File: src/rtl/fpu_pkg.sv
// Shared constants and types for the fpu float/int conversion paths.
package fpu_pkg;
  localparam int BIAS   = 127;
  localparam int EXP_W  = 8;
  localparam int FRAC_W = 23;

  localparam int ST_NEG  = 3;
  localparam int ST_ZERO = 2;
  localparam int ST_INV  = 1;
  localparam int ST_INEX = 0;

  localparam logic [31:0] INT_MAX = 32'h7FFF_FFFF;
  localparam logic [31:0] INT_MIN = 32'h8000_0000;

  typedef enum logic [2:0] {
    S_IDLE,
    S_UNPACK,
    S_SHIFT,
    S_ROUND,
    S_DONE
  } f2i_state_e;
endpackage

File: src/rtl/fpu_f2i_if.sv
// Request/result bundle for fpu_f2i; rmode_in exists only with FPU_F2I_RMODE_EN.
interface fpu_f2i_if;
  logic [31:0] op_A_in;
  logic        start_in;
  logic        busy_out;
  logic        done_out;
  logic [31:0] data_out;
  logic [3:0]  status_out;
`ifdef FPU_F2I_RMODE_EN
  logic        rmode_in;

  modport master (output op_A_in, start_in, rmode_in,
                  input  busy_out, done_out, data_out, status_out);
  modport slave  (input  op_A_in, start_in, rmode_in,
                  output busy_out, done_out, data_out, status_out);
`else
  modport master (output op_A_in, start_in,
                  input  busy_out, done_out, data_out, status_out);
  modport slave  (input  op_A_in, start_in,
                  output busy_out, done_out, data_out, status_out);
`endif
endinterface

File: src/rtl/fpu_rne_round.sv
// Combinational rounding of a shifted magnitude from its guard/sticky bits;
// trunc_i selects round-toward-zero instead of nearest-even.
module fpu_rne_round (
  input  logic [31:0] mag_i,
  input  logic        guard_i,
  input  logic        sticky_i,
  input  logic        trunc_i,
  output logic [31:0] mag_o,
  output logic        inexact_o
);
  logic up;

  assign inexact_o = guard_i | sticky_i;
  assign up        = ~trunc_i & guard_i & (sticky_i | mag_i[0]);
  assign mag_o     = mag_i + 32'(up);
endmodule

File: src/rtl/fpu_f2i.sv
// Iterative float32 -> int32 converter, one shift position per cycle.
// Define FPU_F2I_RMODE_EN to add the rmode_in truncate-toward-zero select.
module fpu_f2i
  import fpu_pkg::*;
#(
  parameter int MAX_RSHIFT = 25,
  parameter int BIAS       = fpu_pkg::BIAS
) (
  input  logic clk,
  input  logic reset,
  fpu_f2i_if.slave bus
);
  localparam int CNT_W = 6;
  localparam logic signed [9:0] MAXR = 10'(MAX_RSHIFT);

  f2i_state_e state_q, state_d;
  logic [31:0]      op_q, op_d;
  logic [31:0]      mag_q, mag_d;
  logic             guard_q, guard_d;
  logic             sticky_q, sticky_d;
  logic             left_q, left_d;
  logic [CNT_W-1:0] cnt_q, cnt_d;
  logic             forced_q, forced_d;
  logic [31:0]      res_q, res_d;
  logic             invalid_q, invalid_d;
  logic             inexact_q, inexact_d;
  logic [31:0]      data_q, data_d;
  logic [3:0]       status_q, status_d;
  logic             done_q, done_d;
  logic             rmode_q, rmode_d;

  logic                s;
  logic [EXP_W-1:0]    exp_f;
  logic [FRAC_W-1:0]   frac;
  logic [FRAC_W:0]     mant;
  logic signed [9:0]   e;
  logic signed [9:0]   rsh;
  logic [31:0]         mag_r;
  logic                rnd_inexact;

  assign s     = op_q[31];
  assign exp_f = op_q[30:23];
  assign frac  = op_q[22:0];
  assign mant  = {exp_f != '0, frac};
  assign e     = 10'(exp_f) - 10'(BIAS);
  assign rsh   = 10'sd23 - e;

  fpu_rne_round u_round (
    .mag_i     (mag_q),
    .guard_i   (guard_q),
    .sticky_i  (sticky_q),
    .trunc_i   (rmode_q),
    .mag_o     (mag_r),
    .inexact_o (rnd_inexact)
  );

  always_comb begin
    state_d   = state_q;
    op_d      = op_q;
    mag_d     = mag_q;
    guard_d   = guard_q;
    sticky_d  = sticky_q;
    left_d    = left_q;
    cnt_d     = cnt_q;
    forced_d  = forced_q;
    res_d     = res_q;
    invalid_d = invalid_q;
    inexact_d = inexact_q;
    data_d    = data_q;
    status_d  = status_q;
    done_d    = 1'b0;
    rmode_d   = rmode_q;
    unique case (state_q)
      S_IDLE: begin
        if (bus.start_in) begin
          op_d    = bus.op_A_in;
`ifdef FPU_F2I_RMODE_EN
          rmode_d = bus.rmode_in;
`else
          rmode_d = 1'b0;
`endif
          state_d = S_UNPACK;
        end
      end
      S_UNPACK: begin
        forced_d  = 1'b1;
        invalid_d = 1'b0;
        inexact_d = 1'b0;
        guard_d   = 1'b0;
        sticky_d  = 1'b0;
        left_d    = 1'b0;
        cnt_d     = '0;
        mag_d     = '0;
        res_d     = '0;
        state_d   = S_ROUND;
        if (exp_f == '1) begin
          res_d     = (!s || frac != '0) ? INT_MAX : INT_MIN;
          invalid_d = 1'b1;
        end else if (e >= 10'sd31) begin
          // -2^31 is the one representable value in this range
          if (s && e == 10'sd31 && frac == '0) begin
            res_d = INT_MIN;
          end else begin
            res_d     = s ? INT_MIN : INT_MAX;
            invalid_d = 1'b1;
          end
        end else if (exp_f == '0 || e < -10'sd2) begin
          inexact_d = (mant != '0);
        end else begin
          forced_d = 1'b0;
          mag_d    = 32'(mant);
          if (e >= 10'sd23) begin
            left_d = 1'b1;
            cnt_d  = CNT_W'(e - 10'sd23);
          end else begin
            cnt_d  = (rsh > MAXR) ? CNT_W'(MAXR) : CNT_W'(rsh);
          end
          if (cnt_d != '0) state_d = S_SHIFT;
        end
      end
      S_SHIFT: begin
        if (left_q) begin
          mag_d = mag_q << 1;
        end else begin
          mag_d    = mag_q >> 1;
          guard_d  = mag_q[0];
          sticky_d = sticky_q | guard_q;
        end
        cnt_d = cnt_q - 1'b1;
        if (cnt_q == CNT_W'(1)) state_d = S_ROUND;
      end
      S_ROUND: begin
        if (!forced_q) begin
          res_d     = s ? (~mag_r + 32'd1) : mag_r;
          inexact_d = rnd_inexact;
        end
        state_d = S_DONE;
      end
      S_DONE: begin
        data_d           = res_q;
        status_d         = '0;
        status_d[ST_NEG]  = res_q[31];
        status_d[ST_ZERO] = (res_q == '0);
        status_d[ST_INV]  = invalid_q;
        status_d[ST_INEX] = inexact_q;
        done_d           = 1'b1;
        state_d          = S_IDLE;
      end
      default: state_d = S_IDLE;
    endcase
  end

  always_ff @(posedge clk) begin
    if (reset) begin
      state_q   <= S_IDLE;
      op_q      <= '0;
      mag_q     <= '0;
      guard_q   <= 1'b0;
      sticky_q  <= 1'b0;
      left_q    <= 1'b0;
      cnt_q     <= '0;
      forced_q  <= 1'b0;
      res_q     <= '0;
      invalid_q <= 1'b0;
      inexact_q <= 1'b0;
      data_q    <= '0;
      status_q  <= '0;
      done_q    <= 1'b0;
      rmode_q   <= 1'b0;
    end else begin
      state_q   <= state_d;
      op_q      <= op_d;
      mag_q     <= mag_d;
      guard_q   <= guard_d;
      sticky_q  <= sticky_d;
      left_q    <= left_d;
      cnt_q     <= cnt_d;
      forced_q  <= forced_d;
      res_q     <= res_d;
      invalid_q <= invalid_d;
      inexact_q <= inexact_d;
      data_q    <= data_d;
      status_q  <= status_d;
      done_q    <= done_d;
      rmode_q   <= rmode_d;
    end
  end

  assign bus.busy_out   = (state_q != S_IDLE);
  assign bus.done_out   = done_q;
  assign bus.data_out   = data_q;
  assign bus.status_out = status_q;
endmodule

File: src/flat_wrapper.sv
// flat-port wrapper written by rule: the top's interface ports become plain ports
module fpu_f2i_flat import fpu_pkg::*;
#(
  parameter int MAX_RSHIFT = 25,
  parameter int BIAS       = fpu_pkg::BIAS
)
  (clk, reset, bus_op_A_in, bus_start_in, bus_busy_out, bus_done_out, bus_data_out, bus_status_out);
  fpu_f2i_if bus_i ();
  input  logic clk;
  input  logic reset;
  input wire logic [$bits(bus_i.op_A_in)-1:0] bus_op_A_in;
  input wire logic [$bits(bus_i.start_in)-1:0] bus_start_in;
  output wire logic [$bits(bus_i.busy_out)-1:0] bus_busy_out;
  output wire logic [$bits(bus_i.done_out)-1:0] bus_done_out;
  output wire logic [$bits(bus_i.data_out)-1:0] bus_data_out;
  output wire logic [$bits(bus_i.status_out)-1:0] bus_status_out;
  assign bus_i.op_A_in = bus_op_A_in;
  assign bus_i.start_in = bus_start_in;
  assign bus_busy_out = bus_i.busy_out;
  assign bus_done_out = bus_i.done_out;
  assign bus_data_out = bus_i.data_out;
  assign bus_status_out = bus_i.status_out;
  fpu_f2i #(.MAX_RSHIFT(MAX_RSHIFT), .BIAS(BIAS)) u_core (.clk(clk), .reset(reset), .bus(bus_i));
endmodule
File: config.mk
export PLATFORM = ihp-sg13g2
export DESIGN_NAME = fpu_f2i_flat
export DESIGN_NICKNAME = d
export VERILOG_FILES = /design/src/rtl/fpu_pkg.sv /design/src/rtl/fpu_f2i_if.sv /design/src/rtl/fpu_rne_round.sv /design/src/rtl/fpu_f2i.sv /design/src/flat_wrapper.sv
export SDC_FILE = /design/constraint.sdc
export NUM_CORES = 1
export LEC_CHECK = 0
export BUFFER_PORTS_ARGS = -buffer_cell sg13g2_buf_2
export CAP_MARGIN = 10
export CORE_MARGIN = 20
export CORE_UTILIZATION = 45
export DETAILED_ROUTE_END_ITERATION = 12
export SYNTH_ARGS = -nofsm -noshare
export SYNTH_HDL_FRONTEND = slang
export SYNTH_SLANG_ARGS = --single-unit
File: constraint.sdc
create_clock -name clk -period 2.8 [get_ports clk]
set_clock_uncertainty 0.15 [all_clocks]
set_input_delay 0.14 -clock clk [delete_from_list [all_inputs] [get_ports clk]]
set_output_delay 0.14 -clock clk [all_outputs]
set_load 0.05 [all_outputs]
* Word level (Yosys, flattened, before mapping) *
Cells that the tools add are included.

storage, ports and cells
  flip-flop bits (word level) = 148
  bits in latches = 0
  bits in writable memories = 0
  memory bits (read-only) = 0
  bits of input ports = 35
  output and inout bits = 38
  word-level logic and storage cells = 109
  memories = 0

cells by class
  add/sub/neg operators = 6
  multiply operators = 0
  divide/modulo/power cells = 0
  order comparisons = 4
  equal/unequal tests = 11
  shift operators = 0
  muxes and demuxes = 50
  bitwise logic cells = 4
  reductions and logical operators = 20

operators by type and width
  operator                                                                             number
  32-bit two-way mux                                                                   10
  32-bit one-hot mux with 2 select lines                                               2
  6-bit two-way mux                                                                    9
  32-bit by 1-bit adder with 32-bit output                                             1
  32-bit by 1-bit adder with 32-bit output, second input constant                      1
  32-bit logical NOT                                                                   1
  32-bit inverter                                                                      1
  24-bit two-way mux                                                                   1
  24-bit nonzero test                                                                  1
  23-bit logical NOT                                                                   1
  23-bit nonzero test                                                                  1
  9-bit by 6-bit greater-or-equal comparator with 1-bit output, second input constant  2
  1-bit two-way mux                                                                    18
  3-bit two-way mux                                                                    5
  3-bit one-hot mux with 4 select lines                                                1
  6-bit one-hot mux with 2 select lines                                                1
  10-bit by 6-bit > comparator with 1-bit output, second input constant                1
  6-bit by 9-bit subtractor with 10-bit output, first input constant                   1
  9-bit by 6-bit == test with 1-bit output, second input constant                      1
  9-bit by 2-bit less-than comparator with 1-bit output, second input constant         1
  8-bit by 7-bit subtractor with 9-bit output, second input constant                   1
  8-bit == test, second input constant                                                 1
  8-bit logical NOT                                                                    1
  2-bit AND reduction                                                                  4
  19 further kinds                                                                     28

* Logic depth before layout (Yosys ltp) *
  depth after elaboration = 15
  depth in mapped cells = 11

* Hierarchy *
A second synthesis with hierarchy kept.

second synthesis, totals
  cells, all modules = 1,108
  area, all modules = 16,029.0 um^2

by module, submodules not included
  module         times used  cells an instance  area an instance (um^2)  sequential area each (um^2)
  fpu_f2i        1           1,013              14,920.4                 7,201.4
  fpu_rne_round  1           95                 1,108.6                  0.0

* Worst setup path before layout *
No wires, ideal clock.

  kind = register to register
  start point = register u_core.mag_q[5]
  end point = register u_core.res_q[31]
  data arrival time = 1.502 ns
  data required time = 2.524 ns
  setup slack = 1.022 ns
  cell stages (with the launch flop) = 12
  clock period less this slack = 1.778 ns
  cell sequence = dfrbpq_1 > buf_16 > nor3_1 > nand4_1 > buf_1 > or4_1 > buf_2 > a221oi_1 > buf_8 > a21oi_2 > nor4_2 > a21oi_2

between the ends
  longest elaborated chain between the ends = 6

RTL lines
  what                                          RTL line             RTL
  start, declared                               fpu_f2i.sv:18        logic [31:0] mag_q, mag_d;
  start signal, assigned                        fpu_f2i.sv:173       mag_q <= mag_d;
  32-bit by 1-bit adder with 32-bit output (*)  fpu_rne_round.sv:15  assign mag_o = mag_i + 32'(up);
  32-bit inverter                               fpu_f2i.sv:134       res_d = s ? (~mag_r + 32'd1) : mag_r;
  32-bit by 1-bit adder with 32-bit output      fpu_f2i.sv:134
  32-bit two-way mux (*)                        fpu_f2i.sv:134
  32-bit two-way mux (*)                        fpu_f2i.sv:133       if (!forced_q) begin
  32-bit one-hot mux with 2 select lines (*)    fpu_f2i.sv:73        unique case (state_q)
  end signal, assigned                          fpu_f2i.sv:179       res_q <= res_d;
  end, declared                                 fpu_f2i.sv:24        logic [31:0] res_q, res_d;

Every way passes the cells marked *; elsewhere a longest branch is shown, timed or not. The select of a mux whose other input is x is not followed.
A chain may end at the register's enable or synchronous reset.

* Worst setup path after layout *
  start point = register u_core.mag_q[2]
  end point = register u_core.res_q[31]

Same word-level chain as after synthesis.

==> results.json <==
{
  "syn2layout_area_growth_pct": 22.0,
  "dieWidth_um": 230,
  "fin_tns_setup_ns": 0,
  "drc_errors": 0,
  "htree_levels": 5,
  "preCtsSetupSlack_ns": 0.658,
  "grt.overflow.total": 0,
  "final_hold_viol_count": 0,
  "tightest_slew_ns": 0.388,
  "cts_buffer_depth": 3,
  "powerDensity_nw_per_um2": 355,
  "ioPinCount": 73,
  "power.net_switching_mw": 1.67,
  "yosys-top-cells-count": "nand2_1, dfrbpq_1, a21oi_1",
  "initial_core_util_pct": 46.2,
  "drt-initial-drc-count": 444,
  "fmax_ghz": 0.456,
  "slew-limit-headroom_pct": 84.5,
  "wl_metal3_mm": 15.1,
  "ir_drop_v": 0.00661,
  "ant_nets": 0,
  "synth-seq-area-share_pct": 44.4,
  "crit_fanout": 8,
  "fanout_violations": 1,
  "wirelength_mm": 32.1,
  "grt_setup_unrepaired": "no",
  "portBuffers": 72,
  "cts_tree": "done",
  "viasPerCell": 5.79,
  "gp_congestion": 0.509,
  "switching_share_pct": 23.8,
  "final_area_um2": 19800,
  "max_cap_violations": 0,
  "core_area_um2": 35100,
  "syn-cell-area_um2": 16200,
  "synth.avg_cell_area_um2": 14.5,
  "layout_min_cycle_time_ns": 2.19,
  "clk_latency_ns": 0.38,
  "yosys-top-cells-area": "dfrbpq_1, nand2_1, a21oi_1, o21ai_1, buf_1",
  "placed_area_um2": 17500,
  "cts.sinks": 147,
  "worstPathRequired_ns": 2.90,
  "grt_pass1_vias": 8382,
  "antenna_found_initial": 0,
  "yosysMostFrequentCell": "nand2_1",
  "ys_ff_latch": 147,
  "p_seq_share_pct": 47.9,
  "grt_start_max_net_pins": 17,
  "path_clk_slew_ns": 0.03,
  "ys_warn_count": 1,
  "drv_slew": 0,
  "taps": 0,
  "grt_usage_pct": 8.17,
  "yosys_most_used_dff": "dfrbpq_1",
  "p_leak_nw": 1060,
  "synth_top_area_share_pct": 44.4,
  "metal2_length_mm": 16.4,
  "dr_total_vias": 8255,
  "crit_type": "flip-flop to flip-flop",
  "arrival_ns": 2.29,
  "post-cts-setup-buffers": 0,
  "postSynthCellCount": 1122,
  "hold_class": "input pin to flip-flop",
  "post-route-period-util_pct": 78.3,
  "die_h_um": 230,
  "p_int_mw": 5.36,
  "pwr-share-clk_pct": 35.0,
  "cts_root_buf": "buf_8",
  "outcome": "complete, but fails checks",
  "grt_pass1_wl_mm": 51.4,
  "yosys.area.top_type": "dfrbpq_1",
  "die_area_um2": 52800,
  "cts_made_buffers": 49,
  "fin_nets": 1450,
  "fin_ws_ns": 0.607,
  "wl_per_cell_um": 22.5,
  "start_kind": "flip-flop",
  "fillerInstances": 1993,
  "route.metal4.wl_um": 688,
  "setup_viol": 0,
  "diodes": 0,
  "dpl.hpwl_mm": 24.4,
  "failed_checks": "fanout limit",
  "cp-end-kind": "flip-flop",
  "rows": 49,
  "drive_above_1_share_pct": 9.54,
  "first_pass_iters": 4,
  "comb_power_share_pct": 17.1,
  "synth.distinct_cells": 39
}
==> path summary, 6_finish.rpt <==
kind | start | endpoint | slack [ns] | cells after the start
max reg2reg | u_core.mag_q[2] | u_core.res_q[31] | 0.61 | 8
min reg2reg | u_core.bus.data_out[21] | u_core.bus.data_out[21] | 0.14 | 2
min | bus_start_in | u_core.op_q[20] | 0.006 | 4
max | u_core.mag_q[2] | u_core.res_q[31] | 0.61 | 8
==> kinds of logic (layout without fill, tap and decap cells) <==
family | after synthesis | count (layout) | share of synthesized area, %
XOR/XNOR | 20 | 20 | 1.79
AO/OA/AOI/OAI | 288 | 288 | 17.4
flip-flops | 147 | 147 | 44.4
buffers and inverters | 156 | 314 | 8.26
AND/OR/NAND/NOR | 491 | 491 | 26.0
multiplexers | 19 | 19 | 2.13
other | 1 | 147 | 0.0448
==> placed cells by master (no fill, tap or decap), types with 2 or more instances in the layout <==
cell,n
a21o_1,10
a21oi_1,133
a21oi_2,3
a221oi_1,15
a22oi_1,39
and2_1,15
and3_1,10
and4_1,5
buf_1,102
buf_16,16
buf_2,73
buf_8,33
dfrbpq_1,147
dlygate4sd3_1,41
inv_1,46
inv_2,2
mux2_1,19
nand2_1,206
nand2_2,3
nand2b_1,19
nand3_1,41
nand3b_1,11
nand4_1,18
nor2_1,82
nor2b_1,5
nor3_1,24
nor4_1,24
nor4_2,2
o21ai_1,88
or2_1,9
or3_1,8
or4_1,6
tiehi,147
xnor2_1,15
xor2_1,5
==> metal layers <==
layer / vias up / GRT usage [%] / share of wire (%)
Metal2: 3697 / 19.4 / 51
Metal5: - / 0 / 0
Metal3: 131 / 13.8 / 47
Metal1: 4427 / - / -
Metal4: 0 / 0 / 2.1
==> worst max-delay path, cell delays in order (launching register included) <==
cell and delay, ns:
dfrbpq_1 0.25, nand3_1 0.27, nor4_2 0.34, nand2_2 0.18, a221oi_1 0.29, buf_1 0.26
a21oi_2 0.11, nor4_2 0.15, a21oi_2 0.07
==> metrics by stage <==
stage	hold slack (ns)	instances	util, %	total power, mW
detailed placement	0.140	1323	50.0	4.54
finish	0.00646	1426	56.3	7.03
global route	0.0294	1426	56.3	7.33
floorplan	0.0958	1268	-	4.31
global placement	0.137	1323	50.0	4.53
CTS	0.00132	1426	56.3	7.05
==> what timing repair did <==
action | CTS | global route
resized for setup | 0 | 0
endpoints found under the hold margin | 36 | 0
hold buffers | 41 | 0
==> sequential cells by signal, indices dropped and copies added (netlist names) <==
signal,flops
u_core.bus.done_out,1
u_core.bus.status_out,4
u_core.forced_q,1
u_core.sticky_q,1
u_core.mag_q,32
u_core.invalid_q,1
u_core.guard_q,1
u_core.op_q,32
u_core.state_q,3
u_core.bus.data_out,31
u_core.inexact_q,1
u_core.res_q,32
u_core.cnt_q,6
u_core.left_q,1
==> power by group through the flow <==
stage / clock (mW) / sequential, mW / combinational [mW]
2_1_floorplan: 0 / 3.28 / 1.03
4_1_cts: 2.49 / 3.37 / 1.19
5_1_grt: 2.59 / 3.40 / 1.35
3_3_place_gp: 0 / 3.38 / 1.14
6_report: 2.46 / 3.37 / 1.20
3_5_place_dp: 0 / 3.39 / 1.14
==> cell type report <==
cell class	instances	area [um2]	area share, %
tie	147	1070	5.39
sequential	147	7200	36.4
timing repair buffer	216	2070	10.5
clock buffer	49	1500	7.60
multi-input combinational	818	7670	38.7
clock inverter	13	70.8	0.358
inverter	36	205	1.04
Power figures use the tool's default switching activity.
